[src/rtl/mux_arbiter_defs.sv]
// Shared encodings for the two-requester mux arbiter: FSM state codes and requester indices.
package mux_arbiter_defs;

  typedef enum logic [1:0] {
    IDLE   = 2'b00,
    GRANT0 = 2'b01,
    GRANT1 = 2'b10
  } arb_state_e;

  localparam logic REQ0 = 1'b0;
  localparam logic REQ1 = 1'b1;

endpackage

[src/rtl/sat_counter.sv]
// Event counter that sticks at all-ones instead of wrapping; synchronous active-low clear.
module sat_counter #(
  parameter int WIDTH = 16
) (
  input  logic             clk,
  input  logic             rst_n,
  input  logic             inc,
  output logic [WIDTH-1:0] count
);

  always_ff @(posedge clk) begin
    if (!rst_n) begin
      count <= '0;
    end else if (inc && (count != '1)) begin
      count <= count + WIDTH'(1);
    end
  end

endmodule

[src/rtl/mux_arbiter_2.sv]
// Round-robin owner of a shared 2:1 mux with a bounded hold under contention.
// Optional grant-event counters are built when MUX_ARBITER_STATS_EN is defined.
//
// state  | meaning
// IDLE   | nobody owns the mux, output floats (enable=1)
// GRANT0 | requester 0 drives the mux (select=0)
// GRANT1 | requester 1 drives the mux (select=1)
module mux_arbiter_2
  import mux_arbiter_defs::*;
#(
  parameter int MAX_HOLD   = 8,
  parameter int CNT_WIDTH  = 4,
  parameter int STAT_WIDTH = 16
) (
  input  logic clk,
  input  logic rst_n,
  input  logic req0,
  input  logic req1,
  output logic gnt0,
  output logic gnt1,
  output logic select,
  output logic enable,
  output logic busy
`ifdef MUX_ARBITER_STATS_EN
  ,
  output logic [STAT_WIDTH-1:0] gnt_cnt0,
  output logic [STAT_WIDTH-1:0] gnt_cnt1
`endif
);

  localparam logic [CNT_WIDTH-1:0] HOLD_LAST = CNT_WIDTH'(MAX_HOLD - 1);

  if (MAX_HOLD < 1 || MAX_HOLD > (2 ** CNT_WIDTH) - 1 || STAT_WIDTH < 1) begin : g_bad_cfg
    $error("mux_arbiter_2: illegal parameter set");
  end

  arb_state_e           state_q, state_d;
  logic [CNT_WIDTH-1:0] hold_q, hold_d;
  logic                 last_q, last_d;
  logic                 select_d;
  logic                 other_req;

  always_comb begin
    state_d   = state_q;
    other_req = 1'b0;
    case (state_q)
      IDLE: begin
        if (req0 && req1)  state_d = (last_q == REQ0) ? GRANT1 : GRANT0;
        else if (req0)     state_d = GRANT0;
        else if (req1)     state_d = GRANT1;
      end
      GRANT0: begin
        other_req = req1;
        if (!req0 && req1)                     state_d = GRANT1;
        else if (!req0)                        state_d = IDLE;
        else if (req1 && hold_q == HOLD_LAST)  state_d = GRANT1;
      end
      GRANT1: begin
        other_req = req0;
        if (!req1 && req0)                     state_d = GRANT0;
        else if (!req1)                        state_d = IDLE;
        else if (req0 && hold_q == HOLD_LAST)  state_d = GRANT0;
      end
      default: state_d = IDLE;
    endcase

    // The counter only runs while the same owner keeps the mux against a waiting peer.
    if (state_d != state_q || !other_req) hold_d = '0;
    else                                  hold_d = hold_q + CNT_WIDTH'(1);

    last_d   = last_q;
    select_d = select;
    if (state_d == GRANT0) begin
      last_d   = REQ0;
      select_d = 1'b0;
    end else if (state_d == GRANT1) begin
      last_d   = REQ1;
      select_d = 1'b1;
    end
  end

  always_ff @(posedge clk) begin
    if (!rst_n) begin
      state_q <= IDLE;
      hold_q  <= '0;
      last_q  <= REQ1;
      gnt0    <= 1'b0;
      gnt1    <= 1'b0;
      select  <= 1'b0;
      enable  <= 1'b1;
      busy    <= 1'b0;
    end else begin
      state_q <= state_d;
      hold_q  <= hold_d;
      last_q  <= last_d;
      gnt0    <= (state_d == GRANT0);
      gnt1    <= (state_d == GRANT1);
      select  <= select_d;
      enable  <= (state_d == IDLE);
      busy    <= (state_d != IDLE);
    end
  end

`ifdef MUX_ARBITER_STATS_EN
  sat_counter #(.WIDTH(STAT_WIDTH)) u_cnt0 (
    .clk   (clk),
    .rst_n (rst_n),
    .inc   ((state_d == GRANT0) && (state_q != GRANT0)),
    .count (gnt_cnt0)
  );

  sat_counter #(.WIDTH(STAT_WIDTH)) u_cnt1 (
    .clk   (clk),
    .rst_n (rst_n),
    .inc   ((state_d == GRANT1) && (state_q != GRANT1)),
    .count (gnt_cnt1)
  );
`endif

endmodule

[config.mk]
export PLATFORM = asap7
export DESIGN_NAME = mux_arbiter_2
export DESIGN_NICKNAME = d
export VERILOG_FILES = /design/src/rtl/mux_arbiter_defs.sv /design/src/rtl/sat_counter.sv /design/src/rtl/mux_arbiter_2.sv
export SDC_FILE = /design/constraint.sdc
export NUM_CORES = 1
export LEC_CHECK = 0
export ABC_AREA = 1
export BUFFER_PORTS_ARGS = -buffer_cell BUFx4_ASAP7_75t_R
export CAP_MARGIN = 0
export CORE_MARGIN = 1.5
export CORE_UTILIZATION = 40
export CORNER = WC
export DETAILED_ROUTE_END_ITERATION = 8
export PLACE_DENSITY_LB_ADDON = 0.3
export SYNTH_ARGS = -nofsm -noshare
export SYNTH_HDL_FRONTEND = slang
export SYNTH_SLANG_ARGS = --single-unit
[constraint.sdc]
# times in ps, capacitances in fF
create_clock -name clk -period 340 [get_ports clk]
set_input_delay 34 -clock clk [delete_from_list [all_inputs] [get_ports clk]]
set_output_delay 34 -clock clk [all_outputs]
set_load 3 [all_outputs]
# [Word-level counts from Yosys, hierarchy flattened]
# Index checks and enable logic that the tools add are counted.
[word_totals] input_bits=4 out_inout_bits=5 regBits=12
[classes] n_reduce_logical=15 addsub=1 muxes=14 bitwise=1 n_eq_ne=6
[ops] operator="2-bit 2-to-1 mux" n=10
[ops] operator="2-bit one-hot mux with 3 select lines" n=1
[ops] operator="1-bit logical AND" n=5
[ops] operator="4-bit by 1-bit adder with 4-bit output, second input constant" n=1
[ops] operator="2-bit by 1-bit equality test with 1-bit output, second input constant" n=2
[ops] operator="2-bit equality test, second input constant" n=2
[ops] operator="4-bit by 3-bit equality test with 1-bit output, second input constant" n=1
[ops] operator="2-bit logical NOT" n=2
[ops] operator="2-bit nonzero test" n=2
[ops] operator="2-bit OR reduction" n=2
[ops] operator="1-bit logical NOT" n=3
[ops] operator="1-bit 2-to-1 mux" n=2
[ops] operator="2-bit inequality test" n=1
[ops] operator="1-bit one-hot mux with 2 select lines" n=1
[ops] operator="1-bit logical OR" n=1
[ops] operator="1-bit NOT" n=1

# [Longest topological paths before layout]
# Gate-level depths: netlist (run 1).
[depth] word_depth=9 depth_mapped=8

# [Worst setup path after synthesis (run 1)]
# OpenSTA, ideal clock, no wires.
[synth_path] kind="register to register" from="register state_q[1]" to="register state_q[1]" synth_period_minus_slack_ps=334.0 stages_incl_launch_ff=7 setup_slack_ps=6.0 arrival_time_ps=304.6 path_buffers=0 path_cell_list="DFFHQNx1 -> INVx2 -> AND3x1 -> AND2x2 -> NOR2x1 -> NAND2x1 -> AND2x4"
[synth_via] elab_chain_cells=4 elab_cells_between_ends=13 cone_classes="2 x eq/ne; 10 x mux; 1 x reduce/logical"
[synth_rtl] item="from (decl)" line="mux_arbiter_2.sv:37" source="arb_state_e state_q, state_d;"
[synth_rtl] item="from (signal assigned)" line="mux_arbiter_2.sv:93" source="state_q <= state_d;"
[synth_rtl] item="2-bit 2-to-1 mux (on tied branches)" line="mux_arbiter_2.sv:62, mux_arbiter_2.sv:50, mux_arbiter_2.sv:56"
[synth_rtl] item="2-bit 2-to-1 mux (on tied branches)" line="mux_arbiter_2.sv:61, mux_arbiter_2.sv:49, mux_arbiter_2.sv:55"
[synth_rtl] item="2-bit 2-to-1 mux (on tied branches)" line="mux_arbiter_2.sv:60, mux_arbiter_2.sv:48, mux_arbiter_2.sv:54"
[synth_rtl] item="2-bit one-hot mux with 3 select lines (*)" line="mux_arbiter_2.sv:46" source="case (state_q)"
# Mark *: on every way between the ends. The rest lies on a longest branch, timed or not.
# A chain may end at the register's enable or synchronous reset.

# [Worst setup path in the final report (run 1)]
[layout_path] from="register state_q[1]" to="register hold_q[0]"
[layout_via] elab_chain_cells=7 elab_cells_between_ends=18 cone_classes="3 x eq/ne; 11 x mux; 4 x reduce/logical"
[layout_rtl] item="2-bit 2-to-1 mux (on tied branches)" line="mux_arbiter_2.sv:62, mux_arbiter_2.sv:50, mux_arbiter_2.sv:56"
[layout_rtl] item="2-bit 2-to-1 mux (on tied branches)" line="mux_arbiter_2.sv:61, mux_arbiter_2.sv:49, mux_arbiter_2.sv:55"
[layout_rtl] item="2-bit 2-to-1 mux (on tied branches)" line="mux_arbiter_2.sv:60, mux_arbiter_2.sv:48, mux_arbiter_2.sv:54"
[layout_rtl] item="2-bit one-hot mux with 3 select lines" line="mux_arbiter_2.sv:46"
[layout_rtl] item="2-bit inequality test" line="mux_arbiter_2.sv:68" source="if (state_d != state_q || !other_req) hold_d = '0;"
[layout_rtl] item="1-bit logical OR (*)" line="mux_arbiter_2.sv:68"
[layout_rtl] item="2-bit OR reduction (no source line) (*)"
[layout_rtl] item="to (signal assigned)" line="mux_arbiter_2.sv:94" source="hold_q <= hold_d;"
[layout_rtl] item="to (decl)" line="mux_arbiter_2.sv:38" source="logic [CNT_WIDTH-1:0] hold_q, hold_d;"
# Marked as above.

==> metrics.md, run 1 <==
| Metric | Value |
|---|---|
| Syn Std Cell Area | `~9.3 sq um` |
| Status | `complete, no violations` |
| Util after Layout | `approximately 54%` |
| Most area-consuming cells after synthesis | `DFFHQNx1 31%, NOR3x1 8.6%, NAND2x1 6.6%` |
| Final antenna diode count | `0` |
| Placed cells | `around 120` |
| WL/cell | `roughly 0.99 microns` |
| Hpwl dp | `between 100 and 150 microns` |
| Slew @ Worst Pin | `approximately 85 ps` |
| Worst Setup Slack, final | `8.80 ps` |
| Worst skew pair latency | `57 ps` |
| First-pass detailed-route iteration total | `2` |
| Hold WC Path Type | `in -> reg` |
| Area after DPL | `between 10 and 15 sq um` |
| Share of cells above drive strength 1 | `roughly 44%` |
| Pins Over Slew Limit | `0` |
| WP data arrival | `about 380 ps` |
| Routability cong. | `approximately 0.48` |
| P&R area growth vs syn | `29.0%` |
| R2R depth | `6` |
| Final period util | `approximately 100%` |
| GRT Util Overall | `under 10%` |
| Slowest stage cell, crit path | `DFFHQNx1` |
| Worst path max stage delay | `109 ps` |
| CP Launch Type | `flip-flop` |
| Core area | `around 22 sq um` |
| Design area | `roughly 12 sq um` |
| Sequential share of the synthesized area | `a little under a third` |
| Inserted Clock Buffers | `3` |
| Port Buffers | `8` |
| DRT iter0 DRCs | `11` |
| Worst setup path startpoint | `state_q[1]$_SDFF_PN0_` |
| Largest net degree at the start of global routing | `8` |
| Rel. slew slack | `between 70 and 80%` |
| Hold path start | `rst_n` |
| CTS Sinks | `10` |
| Via density | `~4.7` |
| Worst VDD drop | `between 1.5 and 2 mV` |
| CP Capture Type | `flip-flop` |
| Synth top area share | `31.4%` |
| Crit-path cells | `INVx2, AND3x1, AND2x2, NOR2x1, AOI21x1, NOR3x1` |
| CTS Root Cell | `BUFx2` |
| Post-route DRC violation count | `0` |
| WHS Path Cells | `3` |
| Worst slack, placed | `-3.77 ps` |
| Clock Skews | `4.50 ps` |
| H-tree levels | `1` |
| Yosys cell types | `22` |
| Vias in the first global route | `around 570` |
| Ports | `9` |
| Clk pin slew, worst setup/hold paths | `slightly above 30 ps` |
| Final Hold Fails | `0` |
| Vias | `slightly below 600` |
| Die height | `approximately 7.8 microns` |
| Die area | `a little over 60 sq um` |
| WP data required | `between 300 and 400 ps` |
| Max Buffers Root-to-Sink | `2` |
| LEAKAGE | `between 100 and 150 nW` |
| Total wire length | `about 130 microns` |
| First-pass GRT wire length | `between 200 and 250 microns` |
| Peak fanout along the critical path | `5` |
| Cell count after synthesis | `73` |
| Fmax | `slightly above 3000 MHz` |
| # nets final | `98` |
| Post-synth top area cell | `DFFHQNx1` |
| Final worst path period need | `around 330 ps` |
| Net count after synthesis | `77` |
| CTS tree | `done` |
| Initial core utilization | `42.1%` |
| Synth Register Bits | `10` |
| RSZ-0062 raised after global routing | `false` |
| Setup_tns | `0 ps` |
| MaxCap Viol Count | `0` |
| Row count | `17` |
| WS Path Type | `reg -> reg` |
| Fin cells | `between 100 and 150` |
| Ys Warns | `1` |
| Grt total ovfl | `0` |
| Avg Cell Area, Syn | `~0.13 sq um` |
| Final setup viols | `0` |
| Power Density | `around 7700 mW/mm^2` |
| Final ANT Viol Nets | `0` |
| Die width | `between 7 and 8 microns` |
| R2r startpoint | `state_q[1]$_SDFF_PN0_` |
## cell usage after synthesis, drive strengths merged
library cell,instances
INV,13
DFFHQN,10
NAND2,8
NOR2,8
NOR3,5
AND2,4
AO21,4
AOI21,4
OAI21,4
BUF,3
AND3,2
OA21,2
OR3,2
XOR2,2
NAND3,1
XNOR2,1
## metal layers
metal	part of all wire (%)	up-vias	track usage [%]	wire length (microns)
M7	0	-	0	0
M6	0	0	0	0
M5	3.2	0	1.19	4
M4	11	8	1.79	14
M3	47	21	5.40	59
M2	38	297	6.25	48
M1	-	266	-	-
## where the power goes
part            total, W  switching (W)  internal, W  leakage, nW
combinational  0.0000367      0.0000191    0.0000175          111
sequential     0.0000349     0.00000189    0.0000330         27.9
clock          0.0000204     0.00000919    0.0000112         4.71
## worst paths after layout
path / slack (ps) / to
worst max register to register: 9 / hold_q[0]$_SDFF_PP0_
worst min register to register: 100 / last_q$_SDFFE_PN1P_
worst max-delay path: 9 / hold_q[0]$_SDFF_PP0_
worst min-delay path: 24 / last_q$_SDFFE_PN1P_
## stage by stage
step	hold WS, ps	total power (W)
2_1_floorplan	27.3	0.0000625
3_3_place_gp	67.8	0.0000693
3_5_place_dp	67.3	0.0000693
4_1_cts	0.375	0.0000901
5_1_grt	22.4	0.0000958
6_report	23.6	0.0000921
## worst max-delay path: cells and delay by family, from the launching register on
| kind | cells | cell delay (ps) |
|---|---|---|
| AOI/OAI and AO/OA | 1 | 51 |
| buffers and inverters | 1 | 28 |
| DFF | 1 | 109 |
| and+or+nand+nor | 4 | 133 |
## final cells by class
| class | count | area, sq um |
|---|---|---|
| repair buffers | 19 | 1.74 |
| fillers | 107 | 10.1 |
| clock buffers | 4 | 0.335 |
| multi-input cells | 47 | 5.34 |
| inverters | 13 | 0.671 |
| flip-flops and latches | 10 | 2.92 |
| well taps | 34 | 0.991 |
## placed cells by master, fill, tap and decap left out, drive strengths merged
master / instances
AND2: 4
AND3: 2
AO21: 4
AOI21: 4
BUF: 23
DFFHQN: 10
INV: 13
NAND2: 8
NAND3: 1
NOR2: 8
NOR3: 5
OA21: 2
OAI21: 4
OR3: 2
XNOR2: 1
XOR2: 2
## sequential cells by signal, summed over array words and instances, names as in the netlist
signal / count
last_q: 1
state_q: 2
select: 1
busy: 1
hold_q: 4
enable: 1
## repair_timing
item	4_1_cts	5_1_grt
resized for setup	0	2
pin swaps	0	4
hold buffers	0	1
hold endpoints to repair	0	1
setup endpoints to repair	6	9
setup buffers	2	2
cloned	0	0
## cells by family (layout without fill, tap and decap cells)
logic type | Yosys count | count (layout) | share of synthesized area, %
compound gates | 14 | 14 | 16.0
xor+xnor | 3 | 3 | 5.18
buf+inv | 16 | 36 | 11.9
flops | 10 | 10 | 31.4
simple gates | 30 | 30 | 35.5
Note: power is estimated with default switching activity, not from simulation.
==> run 2, diff against run 1 <==
--- a/config.mk
+++ b/config.mk
@@ -9,7 +9,7 @@
 export BUFFER_PORTS_ARGS = -buffer_cell BUFx4_ASAP7_75t_R
 export CAP_MARGIN = 0
 export CORE_MARGIN = 1.5
-export CORE_UTILIZATION = 40
+export CORE_UTILIZATION = 45
 export CORNER = WC
 export DETAILED_ROUTE_END_ITERATION = 8
 export PLACE_DENSITY_LB_ADDON = 0.3
==> run 2 against run 1 <==
Effect of this change: hold slack worse by 20 ps; routed wire length unchanged; utilization up 4.2 points; non-clock buffer count down 5; clock skew down 0.48 ps; largest cell class unchanged; sequential share of layout area up 1.4 points; critical path type unchanged; die area down 6.9%; critical path depth unchanged; sequential cell count unchanged; setup slack better by 1.6 ps; clock-buffer cell count down 1; register-to-register slack better by 2 ps.
==> metrics.md, run 2 (synthesis gave the netlist of run 1 again) <==
| Metric | Value |
|---|---|
| Final worst path period need | `330 ps (-1.57 ps)` |
| CTS resizes | `0 (unchanged)` |
| WS Path Type | `reg -> reg` |
| Crit-path cells | `INVx2, AND3x1, AND2x2, NOR2x1, AOI21x1, NOR3x1` |
| Worst setup path startpoint | `state_q[1]$_SDFF_PN0_` |
| Final antenna diode count | `0 (unchanged)` |
| WP data required | `387 ps (-2 ps)` |
| Commonest non-fill, non-tap cell in the layout | `DFFHQNx1` |
| # nets final | `93 (-5.1%)` |
| Design area | `11.3 sq um (-5.5%)` |
| H-tree levels | `1 (unchanged)` |
| Instance count on the critical path | `6 (unchanged)` |
| Fmax | `3030 MHz (+0.48%)` |
| CTS Root Cell | `BUFx2` |
| CP Capture Type | `flip-flop` |
| GRT Util Overall | `3.00% (+0.030 points)` |
| Clock share of power | `18.0% (-4.1 points)` |
| Critical R2R Capture | `hold_q[0]$_SDFF_PP0_` |
| First-pass detailed-route iteration total | `2 (unchanged)` |
| R2R setup slack | `10 ps (+2 ps)` |
| P&R area growth vs syn | `22.0%` |
| Largest net degree at the start of global routing | `8 (unchanged)` |
| Status | `complete, no violations` |
| Ports | `9 (unchanged)` |
| RSZ-0062 raised after global routing | `true` |
| Placed cells | `116 (-1.7%)` |
| Largest register FFs | `4 (unchanged)` |
| Routed wl M3 | `59 microns (unchanged)` |
| Vias | `564 (-4.7%)` |
| Setup_tns | `0 ps (unchanged)` |
| Reg power frac | `42.1% (+4.1 points)` |
| MaxCap Viol Count | `0 (unchanged)` |
| Post-CTS Hold Buffers | `0 (unchanged)` |
| CTS Sinks | `10 (unchanged)` |
| Row count | `16 (-1)` |
| Worst path max stage delay | `108 ps (about the same)` |
| CTS tree | `done` |
| DRT iter0 DRCs | `17 (+6)` |
| Initial core utilization | `48.0% (+5.9 points)` |
| WP data arrival | `376 ps (-4 ps)` |
| Clk pin slew, worst setup/hold paths | `27 ps (-4 ps)` |
| Slew @ Worst Pin | `83.4 ps (-1.38 ps)` |
| Post-route DRC violation count | `0 (unchanged)` |
| LEAKAGE | `132 nW (-7.9%)` |
| Clock Skews | `4.02 ps (-0.482 ps)` |
| Share of cells above drive strength 1 | `37.9% (-6.2 points)` |
| Worst Path Buf+Inv | `1 (unchanged)` |
| Core area | `19.4 sq um (-12%)` |
| Final period util | `97.0% (-0.46 points)` |
| Sequential cell area | `2.92 sq um (unchanged)` |
| Hold WC Path Type | `in -> reg` |
| Worst skew pair latency | `56 ps (-2 ps)` |
| Hpwl dp | `111 microns (+4.9%)` |
| Most frequent cells in the layout | `10 x DFFHQNx1, 9 x INVx1, 8 x BUFx2, 8 x BUFx4, 7 x NAND2x1` |
| Area of the multi-input gates | `5.26 sq um (-1.4%)` |
| Port Buffers | `8 (unchanged)` |
| Routed wl M4 | `8 microns (-43%)` |
| P_int | `0.0000549 W (-11%)` |
| Share of power burned in combinational logic | `39.9% (about the same)` |
| Die area | `56.9 sq um (-6.9%)` |
| Total setup buffers inserted after CTS | `0 (-2)` |
| Worst VDD drop | `1.38 mV (-29%)` |
| R2r startpoint | `state_q[1]$_SDFF_PN0_` |
| Grt total ovfl | `0 (unchanged)` |
| Hold WS | `3.18 ps (-20.4 ps)` |
| Fin cells | `119 (-6.3%)` |
| Pins Over Slew Limit | `0 (unchanged)` |
| Setup crit end | `hold_q[0]$_SDFF_PP0_` |
| Routability cong. | `0.498 (+4.0%)` |
| Final ANT Viol Nets | `0 (unchanged)` |
| Fill cells | `115 (+7.5%)` |
| Peak fanout along the critical path | `5 (unchanged)` |
| Max Buffers Root-to-Sink | `2 (unchanged)` |
| Die width | `7.54 microns (-3.5%)` |
| R2R depth | `6 (unchanged)` |
| Worst path top cell family by delay | `simple AND/OR/NAND/NOR gates` |
| Total wire length | `126 microns (unchanged)` |
| WL/cell | `1.06 microns (+6.7%)` |
| Power Density | `7350 mW/mm^2 (-4.4%)` |
| Total power | `0.0000832 W (-9.6%)` |
| First-pass GRT wire length | `224 microns (-2.6%)` |
| Inserted Clock Buffers | `3 (unchanged)` |
| Largest regs | `hold_q: 4 flops, state_q: 2 flops` |
| Via density | `4.74 (+1.7%)` |
| Wl on M2 | `55 microns (+15%)` |
| Area after DPL | `11.1 sq um (-0.52%)` |
| Net load switching power | `0.0000282 W (-6.7%)` |
| Final setup viols | `0 (unchanged)` |
| Die height | `7.54 microns (-3.5%)` |
| Switching share of total power | `33.8% (+1.0 points)` |
| Vias in the first global route | `561 (-1.9%)` |
| Final Hold Fails | `0 (unchanged)` |
| Rel. slew slack | `73.9% (+0.43 points)` |
| CP Launch Type | `flip-flop` |
| Largest Register | `hold_q` |
| Slowest stage cell, crit path | `DFFHQNx1` |
## run 2: metal layers
metal	vias to the layer above	GRT usage (%)	share of wire, %
M1	255	-	-
M2	281	6.47	44
M3	20	5.62	47
M4	8	1.22	6.3
M5	0	1.31	2.4
M6	0	0	0
M7	-	0	0
## run 2: worst min path at each step
stage | to | slack, ps | from | cells after the start
4_1_cts | last_q$_SDFFE_PN1P_ | 3 | rst_n | 2
3_5_place_dp | last_q$_SDFFE_PN1P_ | 67 | rst_n | 2
3_3_place_gp | last_q$_SDFFE_PN1P_ | 67 | rst_n | 2
5_1_grt | last_q$_SDFFE_PN1P_ | 2 | rst_n | 2
2_1_floorplan | last_q$_SDFFE_PN1P_ | 27 | rst_n | 1
6_report | last_q$_SDFFE_PN1P_ | 3 | rst_n | 2
## run 2: per-stage QoR
stage	worst slack [ps]	utilization [%]
after global placement	8.00	57.4
after detailed placement	10.4	57.4
after floorplan	5.97	-
final	10.4	58.5
after global routing	-0.955	58.5
after CTS	10.2	58.5
## run 2: layout make-up
type | instances | area share (%)
inverters | 13 | 5.92
clock buffers | 3 | 1.93
flip-flops and latches | 10 | 25.7
well taps | 32 | 8.24
multi-input cells | 47 | 46.5
repair buffers | 14 | 11.7
## run 2: power groups by stage
stage | combinational (W) | sequential (W) | clock, W
after floorplan | 0.0000269 | 0.0000357 | 0
after global placement | 0.0000335 | 0.0000359 | 0
after detailed placement | 0.0000335 | 0.0000360 | 0
after CTS | 0.0000336 | 0.0000351 | 0.0000152
after global routing | 0.0000350 | 0.0000352 | 0.0000162
final | 0.0000332 | 0.0000350 | 0.0000150
==> run 3, diff against run 2 <==
==> constraint.sdc (replaced) <==
# times in ps, capacitances in fF
create_clock -name clk -period 420 [get_ports clk]
set_input_delay 42 -clock clk [delete_from_list [all_inputs] [get_ports clk]]
set_output_delay 42 -clock clk [all_outputs]
set_load 3 [all_outputs]
==> run 3 against run 2 <==
Effect of this change: design area fell by 3.5%; first-iteration DRC count fell by 24%; clock-buffer cell count rose by 1; global-route usage fell by 0.22 points; hold slack improved by 4.4 ps; routed wire length fell by 3.2%; sequential cell count did not move; sequential power fell by 17%; final cell count fell by 4.2%; critical path depth did not move; utilization fell by 2.0 points; register-to-register slack improved by 62 ps; critical path type unchanged.
==> metrics.md, run 3 (synthesis gave the netlist of run 1 again) <==
| Metric | Value |
|---|---|
| P&R area growth vs syn | `17.7%` |
| Die width | `7.54 microns (unchanged)` |
| Grt total ovfl | `0 (unchanged)` |
| Fmax | `2880 MHz (-5.1%)` |
| Die height | `7.54 microns (unchanged)` |
| Final period util | `82.7% (-14 points)` |
| CTS Root Cell | `BUFx2` |
| CTS resizes | `0 (unchanged)` |
| Via density | `4.92 (+3.8%)` |
| WS Path Type | `reg -> reg` |
| # nets final | `87 (-6.5%)` |
| Largest regs | `hold_q: 4 flops, state_q: 2 flops` |
| MaxCap Viol Count | `0 (unchanged)` |
| Worst VDD drop | `1.72 mV (+25%)` |
| Largest register FFs | `4 (unchanged)` |
| Slew @ Worst Pin | `115 ps (+31.1 ps)` |
| Ports | `9 (unchanged)` |
| WL/cell | `1.07 microns (+1.1%)` |
| GRT Util Overall | `2.77% (-0.22 points)` |
| WP data arrival | `391 ps (+15 ps)` |
| Final antenna diode count | `0 (unchanged)` |
| Initial core utilization | `48.0% (unchanged)` |
| Post-route DRC violation count | `0 (unchanged)` |
| First-pass detailed-route iteration total | `2 (unchanged)` |
| Share of cells above drive strength 1 | `34.1% (-3.8 points)` |
| Inserted Clock Buffers | `3 (unchanged)` |
| CTS Sinks | `10 (unchanged)` |
| DRT iter0 DRCs | `13 (-4)` |
| Die area | `56.9 sq um (unchanged)` |
| Row count | `16 (unchanged)` |
| LEAKAGE | `123 nW (-6.9%)` |
| Clk pin slew, worst setup/hold paths | `31 ps (+4 ps)` |
| Hold WC Path Type | `in -> reg` |
| Pins Over Slew Limit | `0 (unchanged)` |
| Setup_tns | `0 ps (unchanged)` |
| Rel. slew slack | `64.2% (-9.7 points)` |
| Hpwl dp | `104 microns (-6.1%)` |
| Status | `complete, no violations` |
| Largest net degree at the start of global routing | `8 (unchanged)` |
| Final Hold Fails | `0 (unchanged)` |
| Core area | `19.4 sq um (unchanged)` |
| Max Buffers Root-to-Sink | `2 (unchanged)` |
| Vias in the first global route | `517 (-7.8%)` |
| Total power | `0.0000702 W (-16%)` |
| Clock Skews | `4.45 ps (+0.437 ps)` |
| WP data required | `464 ps (+77 ps)` |
| Worst skew pair latency | `59 ps (+3 ps)` |
| Commonest non-fill, non-tap cell in the layout | `DFFHQNx1` |
| Peak fanout along the critical path | `6 (+1)` |
| CP Launch Type | `flip-flop` |
| Final ANT Viol Nets | `0 (unchanged)` |
| Routability cong. | `0.494 (-0.86%)` |
| Total setup buffers inserted after CTS | `0 (unchanged)` |
| Port Buffers | `8 (unchanged)` |
| CP Capture Type | `flip-flop` |
| Most frequent cells in the layout | `10 x DFFHQNx1, 9 x INVx1, 8 x BUFx4` |
| CTS tree | `done` |
| Vias | `561 (-0.53%)` |
| Final worst path period need | `348 ps (+17.9 ps)` |
| RSZ-0062 raised after global routing | `false` |
| Largest Register | `hold_q` |
| H-tree levels | `1 (unchanged)` |
| Total wire length | `122 microns (-3.2%)` |
| First-pass GRT wire length | `203 microns (-9.4%)` |
| Final setup viols | `0 (unchanged)` |
| Post-CTS Hold Buffers | `0 (unchanged)` |
| Power Density | `6420 mW/mm^2 (-13%)` |
[run 3: cell types whose count changed in the layout (fill, tap and decap cells not counted), sizes merged]
cell / before / now
BUF: 17 / 12
[run 3: worst paths after layout]
path                    endpoint  cells after the start             startpoint  slack, ps
min reg2reg  last_q$_SDFFE_PN1P_                      3    last_q$_SDFFE_PN1P_        100
max          select$_SDFFE_PP0P_                      6  state_q[0]$_SDFF_PN0_         72
max reg2reg  select$_SDFFE_PP0P_                      6  state_q[0]$_SDFF_PN0_         72
min          last_q$_SDFFE_PN1P_                      2                  rst_n          8
[run 3: worst max-delay path, stage by stage (launching register included)]
cell	delay, ps
DFFHQNx1	124
NAND2x1	50
AO21x1	37
OAI21x1	26
NOR2x1	28
AND2x2	36
OA21x2	31
[run 3: per-layer routing]
| layer | up-vias | GRT usage [%] | part of all wire [%] | wire length (microns) |
|---|---|---|---|---|
| M7 | - | 0 | 0 | 0 |
| M6 | 0 | 0 | 0 | 0 |
| M5 | 0 | 1.82 | 4.1 | 5 |
| M4 | 9 | 1.01 | 6.6 | 8 |
| M3 | 21 | 4.81 | 43 | 53 |
| M2 | 287 | 6.03 | 45 | 55 |
| M1 | 244 | - | - | - |
[run 3: area by class of cell]
type	instances	area (sq um)
clock buffer	4	0.335
fill	99	8.43
inverter	13	0.671
multi-input combinational	47	5.26
sequential	10	2.92
tap	32	0.933
timing repair buffer	8	0.816
[run 3: power breakdown]
group	internal (W)	switching [W]
clock network	0.00000905	0.00000763
logic	0.0000107	0.0000138
registers	0.0000267	0.00000220
[run 3: per-stage QoR]
step           util, %  instances  hold slack [ps]  cell area (sq um)  setup slack (ps)
2_1_floorplan        -         73             35.3               9.29              86.0
3_3_place_gp      54.7        110             75.7               10.6              76.8
3_5_place_dp      54.7        110             76.0               10.6              72.4
4_1_cts           56.5        114             8.54               10.9              73.8
5_1_grt           56.5        114             8.25               10.9              62.0
6_report          56.5        114             7.61               10.9              72.5
